## src/rtl/alu_arbiter_pkg.sv

```systemverilog
// Shared types for the two-requester ALU arbiter.
// Holds FSM states, opcode type and status flag bit positions.
package alu_arbiter_pkg;

    typedef enum logic [1:0] {
        ST_IDLE = 2'd0,
        ST_EXEC = 2'd1,
        ST_RESP = 2'd2
    } state_e;

    typedef logic [2:0] alu_op_t;

    localparam alu_op_t OP_ADD = 3'd0;
    localparam alu_op_t OP_SUB = 3'd1;
    localparam alu_op_t OP_AND = 3'd2;
    localparam alu_op_t OP_OR  = 3'd3;
    localparam alu_op_t OP_XOR = 3'd4;
    localparam alu_op_t OP_SLL = 3'd5;
    localparam alu_op_t OP_SRL = 3'd6;
    localparam alu_op_t OP_SLT = 3'd7;

    localparam int STAT_N = 3;
    localparam int STAT_Z = 2;
    localparam int STAT_C = 1;
    localparam int STAT_V = 0;

endpackage

```

## src/rtl/alu_arbiter_alu.sv

```systemverilog
// Combinational ALU shared by both requesters.
// Produces a result and {N,Z,C,V} flags.
module alu_arbiter_alu
    import alu_arbiter_pkg::*;
#(
    parameter int Width = 32
) (
    input  logic [Width-1:0] a_i,
    input  logic [Width-1:0] b_i,
    input  alu_op_t          op_i,
    output logic [Width-1:0] result_o,
    output logic [3:0]       status_o
);

    localparam int ShW = $clog2(Width);

    logic [Width:0] sum;
    logic [Width:0] dif;
    logic           carry;
    logic           ovf;

    assign sum = {1'b0, a_i} + {1'b0, b_i};
    // Subtract as a + ~b + 1 so C means "no borrow".
    assign dif = {1'b0, a_i} + {1'b0, ~b_i} + {{Width{1'b0}}, 1'b1};

    always_comb begin
        result_o = '0;
        carry    = 1'b0;
        ovf      = 1'b0;
        unique case (op_i)
            OP_ADD: begin
                result_o = sum[Width-1:0];
                carry    = sum[Width];
                ovf      = (a_i[Width-1] == b_i[Width-1]) &&
                           (sum[Width-1] != a_i[Width-1]);
            end
            OP_SUB: begin
                result_o = dif[Width-1:0];
                carry    = dif[Width];
                ovf      = (a_i[Width-1] != b_i[Width-1]) &&
                           (dif[Width-1] != a_i[Width-1]);
            end
            OP_AND: result_o = a_i & b_i;
            OP_OR:  result_o = a_i | b_i;
            OP_XOR: result_o = a_i ^ b_i;
            OP_SLL: result_o = a_i << b_i[ShW-1:0];
            OP_SRL: result_o = a_i >> b_i[ShW-1:0];
            OP_SLT: result_o = {{(Width-1){1'b0}},
                                ($signed(a_i) < $signed(b_i))};
            default: result_o = '0;
        endcase
    end

    always_comb begin
        status_o         = '0;
        status_o[STAT_N] = result_o[Width-1];
        status_o[STAT_Z] = (result_o == '0);
        status_o[STAT_C] = carry;
        status_o[STAT_V] = ovf;
    end

endmodule

```

## src/rtl/alu_arbiter.sv

```systemverilog
// Two requesters share one ALU, one operation in flight.
// IDLE accepts, EXEC computes, RESP holds until consumed.
module alu_arbiter
    import alu_arbiter_pkg::*;
#(
    parameter bit RoundRobin = 1'b1,
    parameter int DataWidth  = 32
) (
    input  logic                 clk,
    input  logic                 rst_n,
    input  logic                 req0_valid,
    output logic                 req0_ready,
    input  logic [DataWidth-1:0] req0_a,
    input  logic [DataWidth-1:0] req0_b,
    input  logic [2:0]           req0_opcode,
    input  logic                 req1_valid,
    output logic                 req1_ready,
    input  logic [DataWidth-1:0] req1_a,
    input  logic [DataWidth-1:0] req1_b,
    input  logic [2:0]           req1_opcode,
    output logic                 rsp0_valid,
    input  logic                 rsp0_ready,
    output logic [DataWidth-1:0] rsp0_result,
    output logic [3:0]           rsp0_status,
    output logic                 rsp1_valid,
    input  logic                 rsp1_ready,
    output logic [DataWidth-1:0] rsp1_result,
    output logic [3:0]           rsp1_status
);

    state_e                      state_q, state_d;
    logic                        owner_q, owner_d;
    logic                        last_q, last_d;
    logic [DataWidth-1:0]        a_q, a_d;
    logic [DataWidth-1:0]        b_q, b_d;
    alu_op_t                     op_q, op_d;
    logic [1:0]                  rv_q, rv_d;
    logic [1:0][DataWidth-1:0]   res_q, res_d;
    logic [1:0][3:0]             st_q, st_d;

    logic                        idle;
    logic                        both;
    logic                        winner;
    logic                        accept;
    logic                        own_rdy;
    logic [DataWidth-1:0]        alu_res;
    logic [3:0]                  alu_st;

    // Gating with rst_n keeps ready low during reset.
    assign idle   = rst_n && (state_q == ST_IDLE);
    assign both   = req0_valid && req1_valid;
    assign winner = RoundRobin ? (both ? ~last_q : req1_valid)
                               : ~req0_valid;
    assign accept = idle && (req0_valid || req1_valid);

    assign req0_ready = idle && !winner && req0_valid;
    assign req1_ready = idle &&  winner && req1_valid;

    assign own_rdy = owner_q ? rsp1_ready : rsp0_ready;

    alu_arbiter_alu #(
        .Width (DataWidth)
    ) u_alu (
        .a_i      (a_q),
        .b_i      (b_q),
        .op_i     (op_q),
        .result_o (alu_res),
        .status_o (alu_st)
    );

    always_comb begin
        state_d = state_q;
        owner_d = owner_q;
        last_d  = last_q;
        a_d     = a_q;
        b_d     = b_q;
        op_d    = op_q;
        rv_d    = rv_q;
        res_d   = res_q;
        st_d    = st_q;
        unique case (state_q)
            ST_IDLE: begin
                if (accept) begin
                    owner_d = winner;
                    last_d  = winner;
                    a_d     = winner ? req1_a : req0_a;
                    b_d     = winner ? req1_b : req0_b;
                    op_d    = winner ? req1_opcode : req0_opcode;
                    state_d = ST_EXEC;
                end
            end
            ST_EXEC: begin
                res_d[owner_q] = alu_res;
                st_d[owner_q]  = alu_st;
                rv_d[owner_q]  = 1'b1;
                state_d        = ST_RESP;
            end
            ST_RESP: begin
                if (own_rdy) begin
                    rv_d[owner_q] = 1'b0;
                    state_d       = ST_IDLE;
                end
            end
            default: state_d = ST_IDLE;
        endcase
    end

    always_ff @(posedge clk or negedge rst_n) begin
        if (!rst_n) begin
            state_q <= ST_IDLE;
            owner_q <= 1'b0;
            last_q  <= 1'b1;
            a_q     <= '0;
            b_q     <= '0;
            op_q    <= OP_ADD;
            rv_q    <= '0;
            res_q   <= '0;
            st_q    <= '0;
        end else begin
            state_q <= state_d;
            owner_q <= owner_d;
            last_q  <= last_d;
            a_q     <= a_d;
            b_q     <= b_d;
            op_q    <= op_d;
            rv_q    <= rv_d;
            res_q   <= res_d;
            st_q    <= st_d;
        end
    end

    assign rsp0_valid  = rv_q[0];
    assign rsp1_valid  = rv_q[1];
    assign rsp0_result = res_q[0];
    assign rsp1_result = res_q[1];
    assign rsp0_status = st_q[0];
    assign rsp1_status = st_q[1];

endmodule

```

## config.mk

```make
export PLATFORM = asap7
export DESIGN_NAME = alu_arbiter
export DESIGN_NICKNAME = d
export VERILOG_FILES = /design/src/rtl/alu_arbiter_pkg.sv /design/src/rtl/alu_arbiter_alu.sv /design/src/rtl/alu_arbiter.sv
export SDC_FILE = /design/constraint.sdc
export NUM_CORES = 1
export LEC_CHECK = 0
export ABC_AREA = 1
export BUFFER_PORTS_ARGS = -buffer_cell BUFx3_ASAP7_75t_R
export CORE_MARGIN = 1
export CORE_UTILIZATION = 35
export CORNER = BC
export DETAILED_ROUTE_END_ITERATION = 12
export PLACE_DENSITY_LB_ADDON = 0.2
export SYNTH_ARGS = -nofsm -noshare
export SYNTH_HDL_FRONTEND = slang
export SYNTH_HIERARCHICAL = 1
export SYNTH_MINIMUM_KEEP_SIZE = 0
export SYNTH_SLANG_ARGS = --single-unit
```

## constraint.sdc

```tcl
# times in ps, capacitances in fF
create_clock -name clk -period 520 [get_ports clk]
set_input_delay 26 -clock clk [delete_from_list [all_inputs] [get_ports clk]]
set_output_delay 26 -clock clk [all_outputs]
set_load 1 [all_outputs]
```

==> results.tsv, run 1 <==
metric	value	unit
cts-resized-gates	0	
place.gp.congestion	0.629	
yosys_warnings	33	
synth-seq-cells	145	
seq_area_frac_synth	18.1	%
hp-class	in -> reg	
setup_slack	109	ps
worstPathArrival	477	ps
crit_fanout	64	
drv_slew	27	
fin_nets	3523	
cpPeakStageDelay	70	ps
grt_max_degree	70	
synthTopCellsByArea	DFFASRHQNx1 (18%), OAI21x1 (18%), NAND2x1 (17%), AOI21x1 (11%), INVx1 (7.3%)	
crit_type	reg -> reg	
rows	108	
clkSinkCount	145	
dieWidth	31.4	um
vias	25100	
grt_pass1_vias	22800	
cp_top_family	simple AND/OR/NAND/NOR gates	
required	587	ps
routed_wl	9.06	mm
seq_area	55.0	um2
cp-start-kind	register	
antenna_cells	0	
multiInputGateArea	212	um2
ys_top_cells_by_count	NAND2x1 (598), INVx1 (506), OAI21x1 (467), AOI21x1 (277), NOR2x1 (250)	
placeableCoreArea	857	um2
vias_per_cell	6.86	
syn_area	303	um2
syn_avg_cell_area	0.106	um2
gr-total-overflow	0	
die_h	31.4	um
relSlewSlack	-13.3	%
dpl.hpwl	7.42	mm
initial_core_util	35.4	%
async_flop_share	100	%
status	finished with violations	
drt_first_pass_iters	4	
layout-drive-gt1-share	24.2	%
clkLatencyLatePin	78	ps
cts_made_buffers	17	
finalCritPeriodShare	78.9	%
cts_tree	done	
cp_num_buf_inv	3	
drc	0	
synthFlopType	DFFASRHQNx1	
tightest_slew	362	ps
cts_setup_buffers	0	
fmax	2.44	GHz
finalSetupViolations	0	
track_usage	11.0	%
clkTransAtPathRegs	12	ps
holdWs	0.146	ps
syn_to_final_growth	16.9	%
synthCells	2851	
clock_path_buffers	2	
ys_types	43	
critPathCaptureType	register	
place_ws	113	ps
cts_root_buf	BUFx8	
drt_iter0_drc	274	
yosysMostFrequentCell	NAND2x1	
yosys.area.top_type	DFFASRHQNx1	
violations	slew limit	
synth_top_area_share	18.1	%
grt_pass1_wl	13.4	mm
nFillCells	4896	
fp.dieArea	989	um2
wire_per_inst	2.47	um
maxCapViolCount	0	
cpMostUsedCell	NAND2x1	
postRouteAntennaNets	0	
cp_cell_sequence	INVx2, INVx3, AOI21x1, NOR2x1, NAND2x1, NAND3x1, NAND2x1, AOI21x1, NAND2x1, AOI21x1, NAND2x2, NOR2x1, NAND2x1, NOR2x2, NAND2x2, NOR2x2, INVx1, OAI21x1	
port_buffers	215	
cp_slowest_cell	INVx3	
min_period	411	ps
cts_max_level	4	
finClkSkew	20.2	ps
fin_setup_tns	0	ps
finalHoldViolCount	0	
rsz0062_at_grt	no	
io_pins	216	
[cells in the final DEF (no fill, tap or decap), drive strengths merged, types with 6 or more instances in the layout]
cell type and n:
NAND3 29, NOR2 263, AOI21 277, NAND2 624
OAI21 467, OAI22 8, AO21 75, INV 532
OR2 15, OA21 41, NOR3 13, DFFASRHQN 145
XOR2 24, AND2 88, BUF 541, AOI22 6
XNOR2 28, TIEHI 145, AND3 34
[kinds of logic after synthesis]
| logic type | count (synthesis) | share of synthesized area [%] |
|---|---|---|
| xor+xnor | 52 | 2.75 |
| fa+ha+maj | 6 | 0.308 |
| simple gates | 1077 | 33.1 |
| buf+inv | 679 | 12.1 |
| flops | 145 | 18.1 |
| other cells | 1 | 0.0144 |
| compound gates | 891 | 33.7 |
[flip-flops by register name (all words and copies together) (netlist names), 3 cells and up]
| name | flops |
|---|---|
| rsp0_result | 32 |
| rsp1_result | 32 |
| rsp0_status | 4 |
| a_q | 32 |
| b_q | 32 |
| op_q | 3 |
| rsp1_status | 4 |
[path summary, 6_finish.rpt]
path | from | to | slack, ps | cells past startpoint
min in group asynchronous | rst_n | rsp0_result[26] | 6 | 5
worst max register to register | b_q[1] | rsp1_status[2] | 109 | 18
worst min-delay path | req0_b[30] | b_q[30] | 0.1 | 6
worst max-delay path | b_q[1] | rsp1_status[2] | 109 | 18
worst min register to register | rv_q[1] | rv_q[1] | 47 | 2
max in group asynchronous | rst_n | op_q[2] | 432 | 5
[metal layers]
metal	global-route usage (%)	wire length [um]	up-vias	share of wire, %
M7	0	0	-	0
M6	0	0	2	0
M5	2.55	285	2	3.1
M4	3.05	688	148	7.6
M3	21.8	4320	1193	48
M2	26.1	3770	14000	42
M1	-	-	9817	-
[final cells by class]
| cell class | instances | area share, % |
|---|---|---|
| flip-flops and latches | 145 | 15.5 |
| clock buffers | 19 | 1.61 |
| multi-input cells | 2026 | 59.8 |
| inverters | 524 | 6.57 |
| tie cells | 145 | 1.79 |
| well taps | 271 | 2.23 |
| clock inverters | 13 | 0.695 |
| repair buffers | 522 | 11.9 |
[worst min-delay path, stage by stage]
cell	delay, ps
BUFx3	10
INVx1	5
NAND2x1	6
NAND2x1	10
BUFx2	15
OAI21x1	7
[timing repair]
action / in CTS / in global routing
hold buffers: 274 / 7
hold endpoints to repair: 109 / 13
setup endpoints to repair: 0 / 0
[stage by stage]
step | instance area [um2] | utilization [%] | instances
2_1_floorplan | 310 | - | 2995
3_5_place_dp | 326 | 38.0 | 3352
5_1_grt | 355 | 41.4 | 3665
4_1_cts | 354 | 41.3 | 3658
3_3_place_gp | 326 | 38.0 | 3352
6_report | 355 | 41.4 | 3665
Power of run 1 is not shown: default switching activity piles up to over one toggle a cycle in this logic, so the estimate is an artifact.
==> run 2, diff against run 1 <==
--- a/config.mk
+++ b/config.mk
@@ -5,7 +5,7 @@
 export SDC_FILE = /design/constraint.sdc
 export NUM_CORES = 1
 export LEC_CHECK = 0
-export ABC_AREA = 1
+export ABC_AREA = 0
 export BUFFER_PORTS_ARGS = -buffer_cell BUFx3_ASAP7_75t_R
 export CORE_MARGIN = 1
 export CORE_UTILIZATION = 35
==> constraint.sdc (replaced) <==
# times in ps, capacitances in fF
create_clock -name clk -period 363 [get_ports clk]
set_input_delay 18.15 -clock clk [delete_from_list [all_inputs] [get_ports clk]]
set_output_delay 18.15 -clock clk [all_outputs]
set_load 1 [all_outputs]
==> results.tsv, run 2 <==
metric	value	unit	change
ys_top_cells_by_count	INVx1 (249), AO21x1 (219), AND2x2 (169), OA21x2 (161), DFFASRHQNx1 (145)		
cts_tree	done		
syn_area	262	um2	-14%
status	finished with violations		
fin_nets	3273		-7.1%
dpl-instance-area	324	um2	-0.62%
cp-start-kind	register		
stdcell_count	3393		-7.4%
syn_to_final_growth	34.5	%	
clock_path_buffers	2		unchanged
yosysMostFrequentCell	INVx1		
ff2ff_path_depth	15		-3
nFillCells	3869		-21%
finalHoldViolCount	0		unchanged
initial_core_util	35.5	%	+0.12 points
min_period	403	ps	-7.19 ps
finClkSkew	9.78	ps	-10.4 ps
dieWidth	29.3	um	-6.7%
vias_per_cell	7.82		+14%
hp-class	in -> reg		
synthFlopType	DFFASRHQNx1		
syn_avg_cell_area	0.119	um2	+12%
finalCritPeriodShare	111	%	+32 points
rr_startpoint	b_q[0]		
port_buffers	215		unchanged
placed_cells	3101		-7.5%
cpMostUsedCell	AND4x1		
yosys_warnings	33		unchanged
required	408	ps	-179 ps
ff2ff_setup_slack	-40	ps	-150 ps
cts_max_level	4		unchanged
synth-seq-cells	145		unchanged
layout_common_cells	BUFx3 (652), BUFx2 (251), INVx1 (238), AO21x1 (215), AND2x2 (168)		
crit_type	reg -> reg		
gr-total-overflow	0		unchanged
drv_slew	0		-100%
rows	100		-7.4%
grt_max_degree	102		+46%
multiInputGateArea	180	um2	-15%
die_h	29.3	um	-6.7%
drt_first_pass_iters	7		+3
cp_slowest_cell	DFFASRHQNx1		
finalSetupViolations	10		+10
clkLatencyLatePin	67	ps	-12 ps
cts_root_buf	BUFx8		
track_usage	13.2	%	+2.2 points
synthTopCellsByArea	DFFASRHQNx1 (21%), AO21x1 (7.3%), OA21x2 (6.3%), AND2x2 (5.6%), AO221x1 (5.6%)		
worstPathArrival	448	ps	-29 ps
routed_wl	9.76	mm	+7.7%
drt_iter0_drc	812		+200%
postRouteAntennaNets	0		unchanged
fp.dieArea	861	um2	-13%
final_core_util	47.8	%	+6.4 points
fin_area	352	um2	-0.73%
dpl.hpwl	8.04	mm	+8.4%
clkTransAtPathRegs	11	ps	about the same
r2r_end	rsp1_status[2]		
fin_setup_tns	-137	ps	-137 ps
cp_cell_sequence	INVx3, BUFx10, OR2x2, OA211x2, AO21x2, NAND3x1, AND4x1, OA211x2, AND4x1, AND4x1, AND5x2, AND5x2, AND2x4, AND4x1, AO21x1		
cpPeakStageDelay	47	ps	-22 ps
grt_pass1_vias	23300		+2.0%
seq_area_frac_synth	21.0	%	+2.9 points
async_flop_share	100	%	unchanged
synthCells	2199		-23%
antenna_cells	0		unchanged
hold_depth	5		-1
placeableCoreArea	736	um2	-14%
cts_made_buffers	17		unchanged
io_pins	216		unchanged
crit_path_end	rsp1_status[2]		
fmax	2.48	GHz	+1.8%
vias	26500		+5.6%
layout-drive-gt1-share	55.6	%	+31 points
yosys.area.top_type	DFFASRHQNx1		
grt_pass1_wl	13.9	mm	+4.1%
synth_top_area_share	21.0	%	+2.9 points
setup_slack	-40.3	ps	-150 ps
violations	setup timing		
crit_fanout	30		-53%
rsz0062_at_grt	yes		
wire_per_inst	2.88	um	+16%
ys_types	54		+26%
drc	0		unchanged
seq_area	55.0	um2	unchanged
clkSinkCount	145		unchanged
crit_start	b_q[0]		
layout_commonest_cell	BUFx3		
tightest_slew	177	ps	-186 ps
critPathCaptureType	register		
maxCapViolCount	0		unchanged
relSlewSlack	44.8	%	+58 points
place.gp.congestion	0.702		+12%
run 2: cell type report:
| cell class | count | area share (%) |
|---|---|---|
| Sequential cell | 145 | 15.6 |
| Timing Repair inverter | 1 | 0.0290 |
| Multi-Input combinational cell | 1601 | 51.1 |
| Tie cell | 145 | 1.80 |
| Clock inverter | 9 | 0.364 |
| Inverter | 256 | 3.28 |
| Timing Repair Buffer | 964 | 24.0 |
| Clock buffer | 21 | 1.73 |
| Tap cell | 251 | 2.08 |
run 2: how the worst min path moves through the flow:
| stage | start | end | slack (ps) |
|---|---|---|---|
| CTS | req1_a[26] | a_q[26] | 0.06 |
| floorplan | rst_n | last_q | -8 |
| finish | req1_a[20] | a_q[20] | 2 |
| detailed placement | rsp1_ready | rv_q[1] | 40 |
| global placement | rsp1_ready | rv_q[1] | 40 |
| global route | req1_b[16] | b_q[16] | 0.3 |
run 2: worst max-delay path: cells and delay by family (launching register included):
| kind | cells | cell delay (ps) |
|---|---|---|
| simple gates | 9 | 203 |
| compound gates | 4 | 85 |
| flops | 1 | 47 |
| buf+inv | 2 | 36 |
run 2: cells by family (layout without fill, tap and decap cells):
kind of cell | Yosys count | in the layout | synth area share (%)
xor gates and xnor gates | 88 | 88 | 5.40
DFF | 145 | 145 | 21.0
other | 1 | 145 | 0.0167
and+or+nand+nor | 613 | 613 | 21.6
AOI/OAI and AO/OA | 824 | 824 | 37.7
buffers and inverters | 452 | 1251 | 10.5
adders and majority gates | 76 | 76 | 3.87
run 2: per-stage QoR:
stage | worst slack [ps] | hold slack, ps
final | -40.3 | 1.85
after global routing | -40.7 | 0.295
after detailed placement | -28.2 | 39.6
after CTS | -32.9 | 0.0550
after floorplan | -32.6 | -7.64
after global placement | -24.4 | 39.7
run 2: timing repair:
item	CTS	global route
endpoints found under the setup margin	6	12
setup buffers	0	10
gates resized for setup	10	32
gates cloned	0	2
hold buffers	244	6
endpoints found under the hold margin	173	6
pin swaps	0	18
run 2: per-layer routing:
| metal | track usage [%] | wire length (um) |
|---|---|---|
| M7 | 0 | 0 |
| M6 | 0 | 2 |
| M5 | 3.12 | 365 |
| M4 | 5.84 | 1450 |
| M3 | 26.2 | 4600 |
| M2 | 29.2 | 3350 |
Power of run 2 is left out for the same reason.
